[src/rtl/data_cache_fa_if.sv]
// CPU-side request/response and backing-memory bus of the fully associative data cache.
// The cache is the slave; the CPU/memory environment is the master.
interface data_cache_fa_if #(
    parameter int ADDR_W = 32,
    parameter int DATA_W = 32
);
    logic              cpu_req;
    logic              cpu_we;
    logic [ADDR_W-1:0] cpu_addr;
    logic [DATA_W-1:0] cpu_wdata;
    logic [DATA_W-1:0] cpu_rdata;
    logic              cpu_ready;
    logic              flush;
    logic              mem_req;
    logic              mem_we;
    logic [ADDR_W-1:0] mem_addr;
    logic [DATA_W-1:0] mem_wdata;
    logic [DATA_W-1:0] mem_rdata;
    logic              mem_ack;

    modport slave (
        input  cpu_req, cpu_we, cpu_addr, cpu_wdata, flush, mem_rdata, mem_ack,
        output cpu_rdata, cpu_ready, mem_req, mem_we, mem_addr, mem_wdata
    );

    modport master (
        output cpu_req, cpu_we, cpu_addr, cpu_wdata, flush, mem_rdata, mem_ack,
        input  cpu_rdata, cpu_ready, mem_req, mem_we, mem_addr, mem_wdata
    );
endinterface

[src/rtl/data_cache_fa.sv]
// Fully associative, write-through, no-write-allocate data cache with
// round-robin replacement and saturating hit/miss statistics.
//
// state   | meaning
// IDLE    | sample flush / cpu request, resolve hit or miss
// RD_MISS | refill request outstanding, wait for mem_ack
// WR_THRU | write-through request outstanding, wait for mem_ack
// DONE    | cpu_ready pulse, return to IDLE
module data_cache_fa #(
    parameter int ADDR_W = 32,
    parameter int DATA_W = 32,
    parameter int LINES  = 16,
    parameter int OFF_W  = 2,
    parameter int CNT_W  = 16
) (
    input  logic             clk_i,
    input  logic             rst_n_i,
    data_cache_fa_if.slave   bus,
    output logic [CNT_W-1:0] hit_count_o,
    output logic [CNT_W-1:0] miss_count_o
);
    localparam int TAG_W = ADDR_W - OFF_W;
    localparam int IDX_W = $clog2(LINES);

    typedef enum logic [1:0] {IDLE, RD_MISS, WR_THRU, DONE} state_t;

    state_t              state_q, state_d;
    logic [LINES-1:0]    valid_q;
    logic [TAG_W-1:0]    tag_q  [LINES];
    logic [DATA_W-1:0]   data_q [LINES];
    logic [IDX_W-1:0]    ptr_q;
    logic [DATA_W-1:0]   cpu_rdata_q;
    logic                mem_req_q;
    logic                mem_we_q;
    logic [ADDR_W-1:0]   mem_addr_q;
    logic [DATA_W-1:0]   mem_wdata_q;
    logic [CNT_W-1:0]    hit_q;
    logic [CNT_W-1:0]    miss_q;

    logic [TAG_W-1:0]    req_tag;
    logic                hit;
    logic [IDX_W-1:0]    hit_idx;
    logic                free;
    logic [IDX_W-1:0]    free_idx;
    logic [IDX_W-1:0]    victim;
    logic                accept;
    logic                wr_hit;
    logic                install;
    logic                unused_off_bits;

    // Byte offset never reaches the tag; the cpu address is held stable
    // until cpu_ready, so the refill tag is taken straight from it.
    assign req_tag         = bus.cpu_addr[ADDR_W-1:OFF_W];
    assign unused_off_bits = ^bus.cpu_addr[OFF_W-1:0];

    assign accept  = (state_q == IDLE) && !bus.flush && bus.cpu_req;
    assign wr_hit  = accept && bus.cpu_we && hit;
    assign install = (state_q == RD_MISS) && bus.mem_ack;

    // Tag lookup across all lines; at most one valid line can match.
    always_comb begin
        hit     = 1'b0;
        hit_idx = '0;
        for (int i = 0; i < LINES; i++) begin
            if (valid_q[i] && (tag_q[i] == req_tag)) begin
                hit     = 1'b1;
                hit_idx = IDX_W'(i);
            end
        end
    end

    // Victim: lowest-index invalid line, else the round-robin pointer.
    always_comb begin
        free     = 1'b0;
        free_idx = '0;
        for (int i = LINES - 1; i >= 0; i--) begin
            if (!valid_q[i]) begin
                free     = 1'b1;
                free_idx = IDX_W'(i);
            end
        end
        victim = free ? free_idx : ptr_q;
    end

    // State register.
    always_ff @(posedge clk_i) begin
        if (!rst_n_i) state_q <= IDLE;
        else          state_q <= state_d;
    end

    // Next-state logic.
    always_comb begin
        state_d = state_q;
        case (state_q)
            IDLE: begin
                if (accept) begin
                    if (bus.cpu_we) state_d = WR_THRU;
                    else if (hit)   state_d = DONE;
                    else            state_d = RD_MISS;
                end
            end
            RD_MISS: if (bus.mem_ack) state_d = DONE;
            WR_THRU: if (bus.mem_ack) state_d = DONE;
            DONE:    state_d = IDLE;
            default: state_d = IDLE;
        endcase
    end

    // Outputs: ready is a decode of DONE, everything else is registered.
    always_comb begin
        bus.cpu_ready = (state_q == DONE);
        bus.cpu_rdata = cpu_rdata_q;
        bus.mem_req   = mem_req_q;
        bus.mem_we    = mem_we_q;
        bus.mem_addr  = mem_addr_q;
        bus.mem_wdata = mem_wdata_q;
        hit_count_o   = hit_q;
        miss_count_o  = miss_q;
    end

    // Control state: valid bits, pointer, memory request, read data, statistics.
    always_ff @(posedge clk_i) begin
        if (!rst_n_i) begin
            valid_q     <= '0;
            ptr_q       <= '0;
            cpu_rdata_q <= '0;
            mem_req_q   <= 1'b0;
            mem_we_q    <= 1'b0;
            mem_addr_q  <= '0;
            mem_wdata_q <= '0;
            hit_q       <= '0;
            miss_q      <= '0;
        end else begin
            case (state_q)
                IDLE: begin
                    if (bus.flush) begin
                        valid_q <= '0;
                        ptr_q   <= '0;
                    end else if (bus.cpu_req) begin
                        if (hit) begin
                            if (hit_q != '1) hit_q <= hit_q + 1'b1;
                            if (!bus.cpu_we) cpu_rdata_q <= data_q[hit_idx];
                        end else if (miss_q != '1) begin
                            miss_q <= miss_q + 1'b1;
                        end
                        if (bus.cpu_we || !hit) begin
                            mem_req_q  <= 1'b1;
                            mem_we_q   <= bus.cpu_we;
                            mem_addr_q <= {req_tag, {OFF_W{1'b0}}};
                        end
                        if (bus.cpu_we) mem_wdata_q <= bus.cpu_wdata;
                    end
                end
                RD_MISS: begin
                    if (bus.mem_ack) begin
                        mem_req_q       <= 1'b0;
                        valid_q[victim] <= 1'b1;
                        cpu_rdata_q     <= bus.mem_rdata;
                        // Filling an empty line leaves the rotation untouched.
                        if (!free) ptr_q <= ptr_q + 1'b1;
                    end
                end
                WR_THRU: begin
                    if (bus.mem_ack) begin
                        mem_req_q <= 1'b0;
                        mem_we_q  <= 1'b0;
                    end
                end
                default: ;
            endcase
        end
    end

    // Tag/data arrays: no reset needed, valid bits gate their use.
    always_ff @(posedge clk_i) begin
        if (rst_n_i) begin
            if (wr_hit) begin
                data_q[hit_idx] <= bus.cpu_wdata;
            end else if (install) begin
                tag_q[victim]  <= req_tag;
                data_q[victim] <= bus.mem_rdata;
            end
        end
    end
endmodule

[src/flat_wrapper.sv]
// flat-port wrapper written by rule: the top's interface ports become plain ports
module data_cache_fa_flat 
#(
    parameter int ADDR_W = 32,
    parameter int DATA_W = 32,
    parameter int LINES  = 16,
    parameter int OFF_W  = 2,
    parameter int CNT_W  = 16
)
  (clk_i, rst_n_i, hit_count_o, miss_count_o, bus_cpu_req, bus_cpu_we, bus_cpu_addr, bus_cpu_wdata, bus_flush, bus_mem_rdata, bus_mem_ack, bus_cpu_rdata, bus_cpu_ready, bus_mem_req, bus_mem_we, bus_mem_addr, bus_mem_wdata);
  data_cache_fa_if #(.ADDR_W(ADDR_W), .DATA_W(DATA_W)) bus_i ();
  input  logic clk_i;
  input  logic rst_n_i;
  output logic [CNT_W-1:0] hit_count_o;
  output logic [CNT_W-1:0] miss_count_o;
  input wire logic [$bits(bus_i.cpu_req)-1:0] bus_cpu_req;
  input wire logic [$bits(bus_i.cpu_we)-1:0] bus_cpu_we;
  input wire logic [$bits(bus_i.cpu_addr)-1:0] bus_cpu_addr;
  input wire logic [$bits(bus_i.cpu_wdata)-1:0] bus_cpu_wdata;
  input wire logic [$bits(bus_i.flush)-1:0] bus_flush;
  input wire logic [$bits(bus_i.mem_rdata)-1:0] bus_mem_rdata;
  input wire logic [$bits(bus_i.mem_ack)-1:0] bus_mem_ack;
  output wire logic [$bits(bus_i.cpu_rdata)-1:0] bus_cpu_rdata;
  output wire logic [$bits(bus_i.cpu_ready)-1:0] bus_cpu_ready;
  output wire logic [$bits(bus_i.mem_req)-1:0] bus_mem_req;
  output wire logic [$bits(bus_i.mem_we)-1:0] bus_mem_we;
  output wire logic [$bits(bus_i.mem_addr)-1:0] bus_mem_addr;
  output wire logic [$bits(bus_i.mem_wdata)-1:0] bus_mem_wdata;
  assign bus_i.cpu_req = bus_cpu_req;
  assign bus_i.cpu_we = bus_cpu_we;
  assign bus_i.cpu_addr = bus_cpu_addr;
  assign bus_i.cpu_wdata = bus_cpu_wdata;
  assign bus_i.flush = bus_flush;
  assign bus_i.mem_rdata = bus_mem_rdata;
  assign bus_i.mem_ack = bus_mem_ack;
  assign bus_cpu_rdata = bus_i.cpu_rdata;
  assign bus_cpu_ready = bus_i.cpu_ready;
  assign bus_mem_req = bus_i.mem_req;
  assign bus_mem_we = bus_i.mem_we;
  assign bus_mem_addr = bus_i.mem_addr;
  assign bus_mem_wdata = bus_i.mem_wdata;
  data_cache_fa #(.ADDR_W(ADDR_W), .DATA_W(DATA_W), .LINES(LINES), .OFF_W(OFF_W), .CNT_W(CNT_W)) u_core (.clk_i(clk_i), .rst_n_i(rst_n_i), .bus(bus_i), .hit_count_o(hit_count_o), .miss_count_o(miss_count_o));
endmodule
[config.mk]
export PLATFORM = asap7
export DESIGN_NAME = data_cache_fa_flat
export DESIGN_NICKNAME = d
export VERILOG_FILES = /design/src/rtl/data_cache_fa_if.sv /design/src/rtl/data_cache_fa.sv /design/src/flat_wrapper.sv
export SDC_FILE = /design/constraint.sdc
export NUM_CORES = 2
export LEC_CHECK = 0
export ABC_AREA = 1
export BUFFER_PORTS_ARGS = -buffer_cell BUFx2_ASAP7_75t_R
export CORE_MARGIN = 1.5
export CORE_UTILIZATION = 65
export CORNER = TC
export CTS_BUF_LIST = BUFx8_ASAP7_75t_R
export DETAILED_ROUTE_END_ITERATION = 12
export GPL_ROUTABILITY_DRIVEN = 0
export PLACE_DENSITY = 0.85
export SETUP_SLACK_MARGIN = 2.0
export SLEW_MARGIN = 5
export SYNTH_ARGS = -nofsm -noshare
export SYNTH_HDL_FRONTEND = slang
export SYNTH_SLANG_ARGS = --single-unit
[constraint.sdc]
# times in ps, capacitances in fF
create_clock -name clk_i -period 1250 [get_ports clk_i]
set_input_delay 250 -clock clk_i [delete_from_list [all_inputs] [get_ports clk_i]]
set_output_delay 250 -clock clk_i [all_outputs]
set_load 5 [all_outputs]
==> impl_results.md <==
* Status: complete, but fails checks
* Violations in the final reports: max-slew violations
* Type of origin of the critical path: input pin
* DRT iter0 DRCs at between 1000 and 1500
* Diode insertion count for antenna repair at 0
* Headroom to the max-slew limit at -0.329
* TritonCTS clock tree: done
* Final-layout fill cell count at roughly 7600
* Final setup margin at roughly 270 ps
* Via count of the routed design at about 71000
* Vertical die dimension at around 43 um
* Internal power consumption at around 1.8 mW
* First-pass iteration count of the detailed router at 4
* Width of the chip at ~43 um
* Number of synthesized register bits at between 1000 and 1500
* CP dominant cell by count: NAND2x1_ASAP7_75t_R
* Actual transition at the worst max-transition pin at 425 ps
* Highest ir drop seen on vdd at roughly 1.1 mV
* Post-cts hold buffer count at 0
* Share of the cycle needed by the critical path after routing at 0.782
* Critical Path Max Stage Delay at just over 100 ps
* Placement Setup Slack at 186 ps
* Setup repair after global routing missed its margin: no
* Last element of the critical path: u_core.bus.cpu_rdata[30]$_SDFFE_PN0P_
* Number of hold-slack violations in the final timing report at 0
* Largest net degree at the start of global routing at ~130
* Top library cells by usage in the layout, fill and taps aside: NAND2x1_ASAP7_75t_R, NOR2x1_ASAP7_75t_R, DFFHQNx1_ASAP7_75t_R, AO21x1_ASAP7_75t_R, INVx1_ASAP7_75t_R
* Area occupied by multi-input gates at 596 sq um
* Post-synth cell types at 40
* Post-DRT Antenna Nets at 0
* Buffers added on ports at around 230
* Slew Viols, Final at roughly 120
* Top-area cell type share of the netlist area at 0.328
* Clock buffers created by TritonCTS at 138
* Detail-routed net length per standard cell at between 2 and 3 um
* Post-layout util at 0.672
* Accumulated negative setup slack at 0 ps
* Worst path required time at about 1300 ps
* Clock share of power at 0.363
* Source of the critical timing path: bus_cpu_addr[31]
* Commonest non-fill, non-tap cell in the layout: NAND2x1_ASAP7_75t_R
* Top-Level Pins at approximately 230
* Number of H-tree levels at 4
* Average cell area after synthesis at 0.118 sq um
* Reported leakage power at about 950 nW
* Main area contributors after synthesis: DFFHQNx1_ASAP7_75t_R, NAND2x1_ASAP7_75t_R, NOR2x1_ASAP7_75t_R
* DPL Wire Length at 15200 um
* Detailed-route DRC error count at 0
* Cell at the root of the clock tree: BUFx8_ASAP7_75t_R
* Worst hold slack at 57.6 ps
* Clock transition at path regs at ~16 ps
* Clock sink total at between 1000 and 1500
* Primary FF master, synth: DFFHQNx1_ASAP7_75t_R
* Setup slack of the most critical reg-to-reg path at between 400 and 500 ps
* Wl on M2 at 7480 um
* # rows at between 100 and 150
* Post-Syn Instances at between 8000 and 9000
* Flop pwr share at 0.488
* Total routing resource utilization after global routing at 0.145
* First-pass GRT wire length at 34000 um
* Fraction of the yosys area taken by sequential cells at 0.328
* Count of nets after finishing at between 8000 and 9000
* Async S/R FF share, synth at 0
* Highest-delay cell along the critical path: INVx4_ASAP7_75t_R
* Die area at approximately 1800 sq um
* Final Routed Wirelength at between 20000 and 25000 um
* Final critical delay including setup and external delays at between 900 and 1000 ps
* Final cell count without fillers at ~9000
* Final setup viols at 0
* Number of buffers added for setup after CTS at 0
* Yosys top cell by area: DFFHQNx1_ASAP7_75t_R
* Cell area after technology mapping at roughly 1000 sq um
* Average vias per placed instance at 7.95
* Latest clock arrival within the worst-skew pair at roughly 110 ps
* Arrival @ worst endpoint at roughly 1100 ps
* Routed M4 length at ~2900 um
* Maximum root-to-sink buffer count at 3
* P&R area growth vs syn at 2.29%
* Switching part of the total power at 0.263
* Via count of the first global-routing pass at 63900
* Power density over the cells at 2320 nW/um^2
* Core Area at around 1500 sq um
* R2R Path Start: u_core.valid_q[5]$_SDFFE_PN0P_
* Final Skew at 8.54 ps
* Sum of M3 wire segment lengths after detailed routing at 11400 um
* CP Capture Type: flop
* Terminus of the critical flop-to-flop path: u_core.bus.cpu_rdata[30]$_SDFFE_PN0P_
* Cells resized by post-CTS repair at 0
* Max Fanout on Critical Path at 97
* Overflow after GRT at 0
* Power share of the combinational group at 0.149
* Cells traversed along the worst timing path: BUFx2, BUFx6f, NAND2x1, OAI21x1, NOR2x1, NAND2x1, NOR2x1, NAND2x1, NOR2x1, INVx1, NAND2x1, OAI21x1, AOI211x1, OAI21x1, BUFx10, INVx4, BUFx10, AOI21x1, NAND2x1, AOI21x1, NOR3x1, OAI21x1, AOI21x1
* Ratio of cells with drive above 1 in the final layout at 0.151
* Sequential cell area at between 300 and 400 sq um
* NetSw at 0.634 mW
* Cell count of the worst reg-to-reg path at 21
* Class of the worst hold path: reg2reg
* Initial core utilization at 0.657
* Max-cap violation count at 0
* Yosys synthesis warning count at 1
* Kind of critical path: in2reg
* Achievable frequency at between 1000 and 1500 MHz
* Number of cells in the design after placement at 8673
## power by group through the flow
stage          combinational [mW]  sequential (mW)  clock [mW]
2_1_floorplan               0.313             1.21           0
3_3_place_gp                0.352             1.21           0
3_5_place_dp                0.356             1.21           0
4_1_cts                     0.357             1.18       0.873
5_1_grt                     0.373             1.18       0.911
6_report                    0.359             1.18       0.875
## stage by stage
step                cell area [sq um]  power [mW]
floorplan                        1020        1.52
global placement                 1010        1.56
detailed placement               1010        1.57
CTS                              1040        2.41
global route                     1040        2.46
finish                           1040        2.41
## worst min path at each step
stage	startpoint	endpoint	slack, ps	depth (start not counted)
2_1_floorplan	u_core.valid_q[10]$_SDFFE_PN0P_	u_core.valid_q[10]$_SDFFE_PN0P_	54	1
3_3_place_gp	u_core.valid_q[10]$_SDFFE_PN0P_	u_core.valid_q[10]$_SDFFE_PN0P_	56	1
3_5_place_dp	u_core.valid_q[10]$_SDFFE_PN0P_	u_core.valid_q[10]$_SDFFE_PN0P_	57	1
4_1_cts	u_core.valid_q[10]$_SDFFE_PN0P_	u_core.valid_q[10]$_SDFFE_PN0P_	57	1
5_1_grt	u_core.valid_q[10]$_SDFFE_PN0P_	u_core.valid_q[10]$_SDFFE_PN0P_	59	1
6_report	u_core.valid_q[10]$_SDFFE_PN0P_	u_core.valid_q[10]$_SDFFE_PN0P_	58	1
## synth_stat cells (7+ instances only)
cell / n
NAND2x1_ASAP7_75t_R: 1378
NOR2x1_ASAP7_75t_R: 1353
DFFHQNx1_ASAP7_75t_R: 1142
AO21x1_ASAP7_75t_R: 931
INVx1_ASAP7_75t_R: 793
OAI21x1_ASAP7_75t_R: 646
BUFx2_ASAP7_75t_R: 493
AOI21x1_ASAP7_75t_R: 399
AND2x2_ASAP7_75t_R: 190
OA21x2_ASAP7_75t_R: 185
XOR2x2_ASAP7_75t_R: 124
BUFx3_ASAP7_75t_R: 122
AND3x1_ASAP7_75t_R: 113
XNOR2x2_ASAP7_75t_R: 92
AND4x1_ASAP7_75t_R: 86
OR2x2_ASAP7_75t_R: 85
NAND3x1_ASAP7_75t_R: 67
NOR3x1_ASAP7_75t_R: 60
OR3x1_ASAP7_75t_R: 58
OR4x1_ASAP7_75t_R: 57
OA211x2_ASAP7_75t_R: 45
OAI22x1_ASAP7_75t_R: 32
AND5x1_ASAP7_75t_R: 26
BUFx6f_ASAP7_75t_R: 26
AOI22x1_ASAP7_75t_R: 25
OR5x1_ASAP7_75t_R: 17
NAND2x2_ASAP7_75t_R: 11
AO22x1_ASAP7_75t_R: 10
BUFx4f_ASAP7_75t_R: 10
AOI211x1_ASAP7_75t_R: 8
AOI221x1_ASAP7_75t_R: 7
## critical path, delay by kind of cell
kind                   cells  cell delay (ps)
buffers and inverters      6              412
AND/OR/NAND/NOR            9              159
AO/OA/AOI/OAI              8              175
## cells by family after synthesis
group,count (synthesis),share of synthesized area
flip-flops,1142,0.328
AO/OA/AOI/OAI,2297,0.237
other,1,0.0000431
buffers and inverters,1448,0.0853
XOR/XNOR,217,0.0343
AND/OR/NAND/NOR,3505,0.315
## flip-flops by register name, indices dropped and copies added (netlist names), 16 cells and up
register and flops:
u_core.data_q 512, u_core.tag_q 480, u_core.bus.cpu_rdata 32, u_core.bus.mem_wdata 32, u_core.bus.mem_addr 30, u_core.hit_count_o 16
u_core.miss_count_o 16, u_core.valid_q 16
## cell type report
class                   instances  area share
clock inverters                69     0.00377
flip-flops and latches       1142       0.321
multi-input cells            6019       0.574
clock buffers                 171      0.0288
tie cells                       2   0.0000842
well taps                     363      0.0102
inverters                     794      0.0336
repair buffers                353      0.0294
## layer usage
| metal | track usage | vias up | share of wire |
|---|---|---|---|
| M1 | - | 27300 | - |
| M2 | 0.331 | 38300 | 0.33 |
| M3 | 0.314 | 4722 | 0.51 |
| M4 | 0.0283 | 565 | 0.13 |
| M5 | 0.0287 | 13 | 0.029 |
| M6 | 0 | 4 | 0.00053 |
| M7 | 0.000549 | - | 0.00040 |
Power figures use the tool's default switching activity.
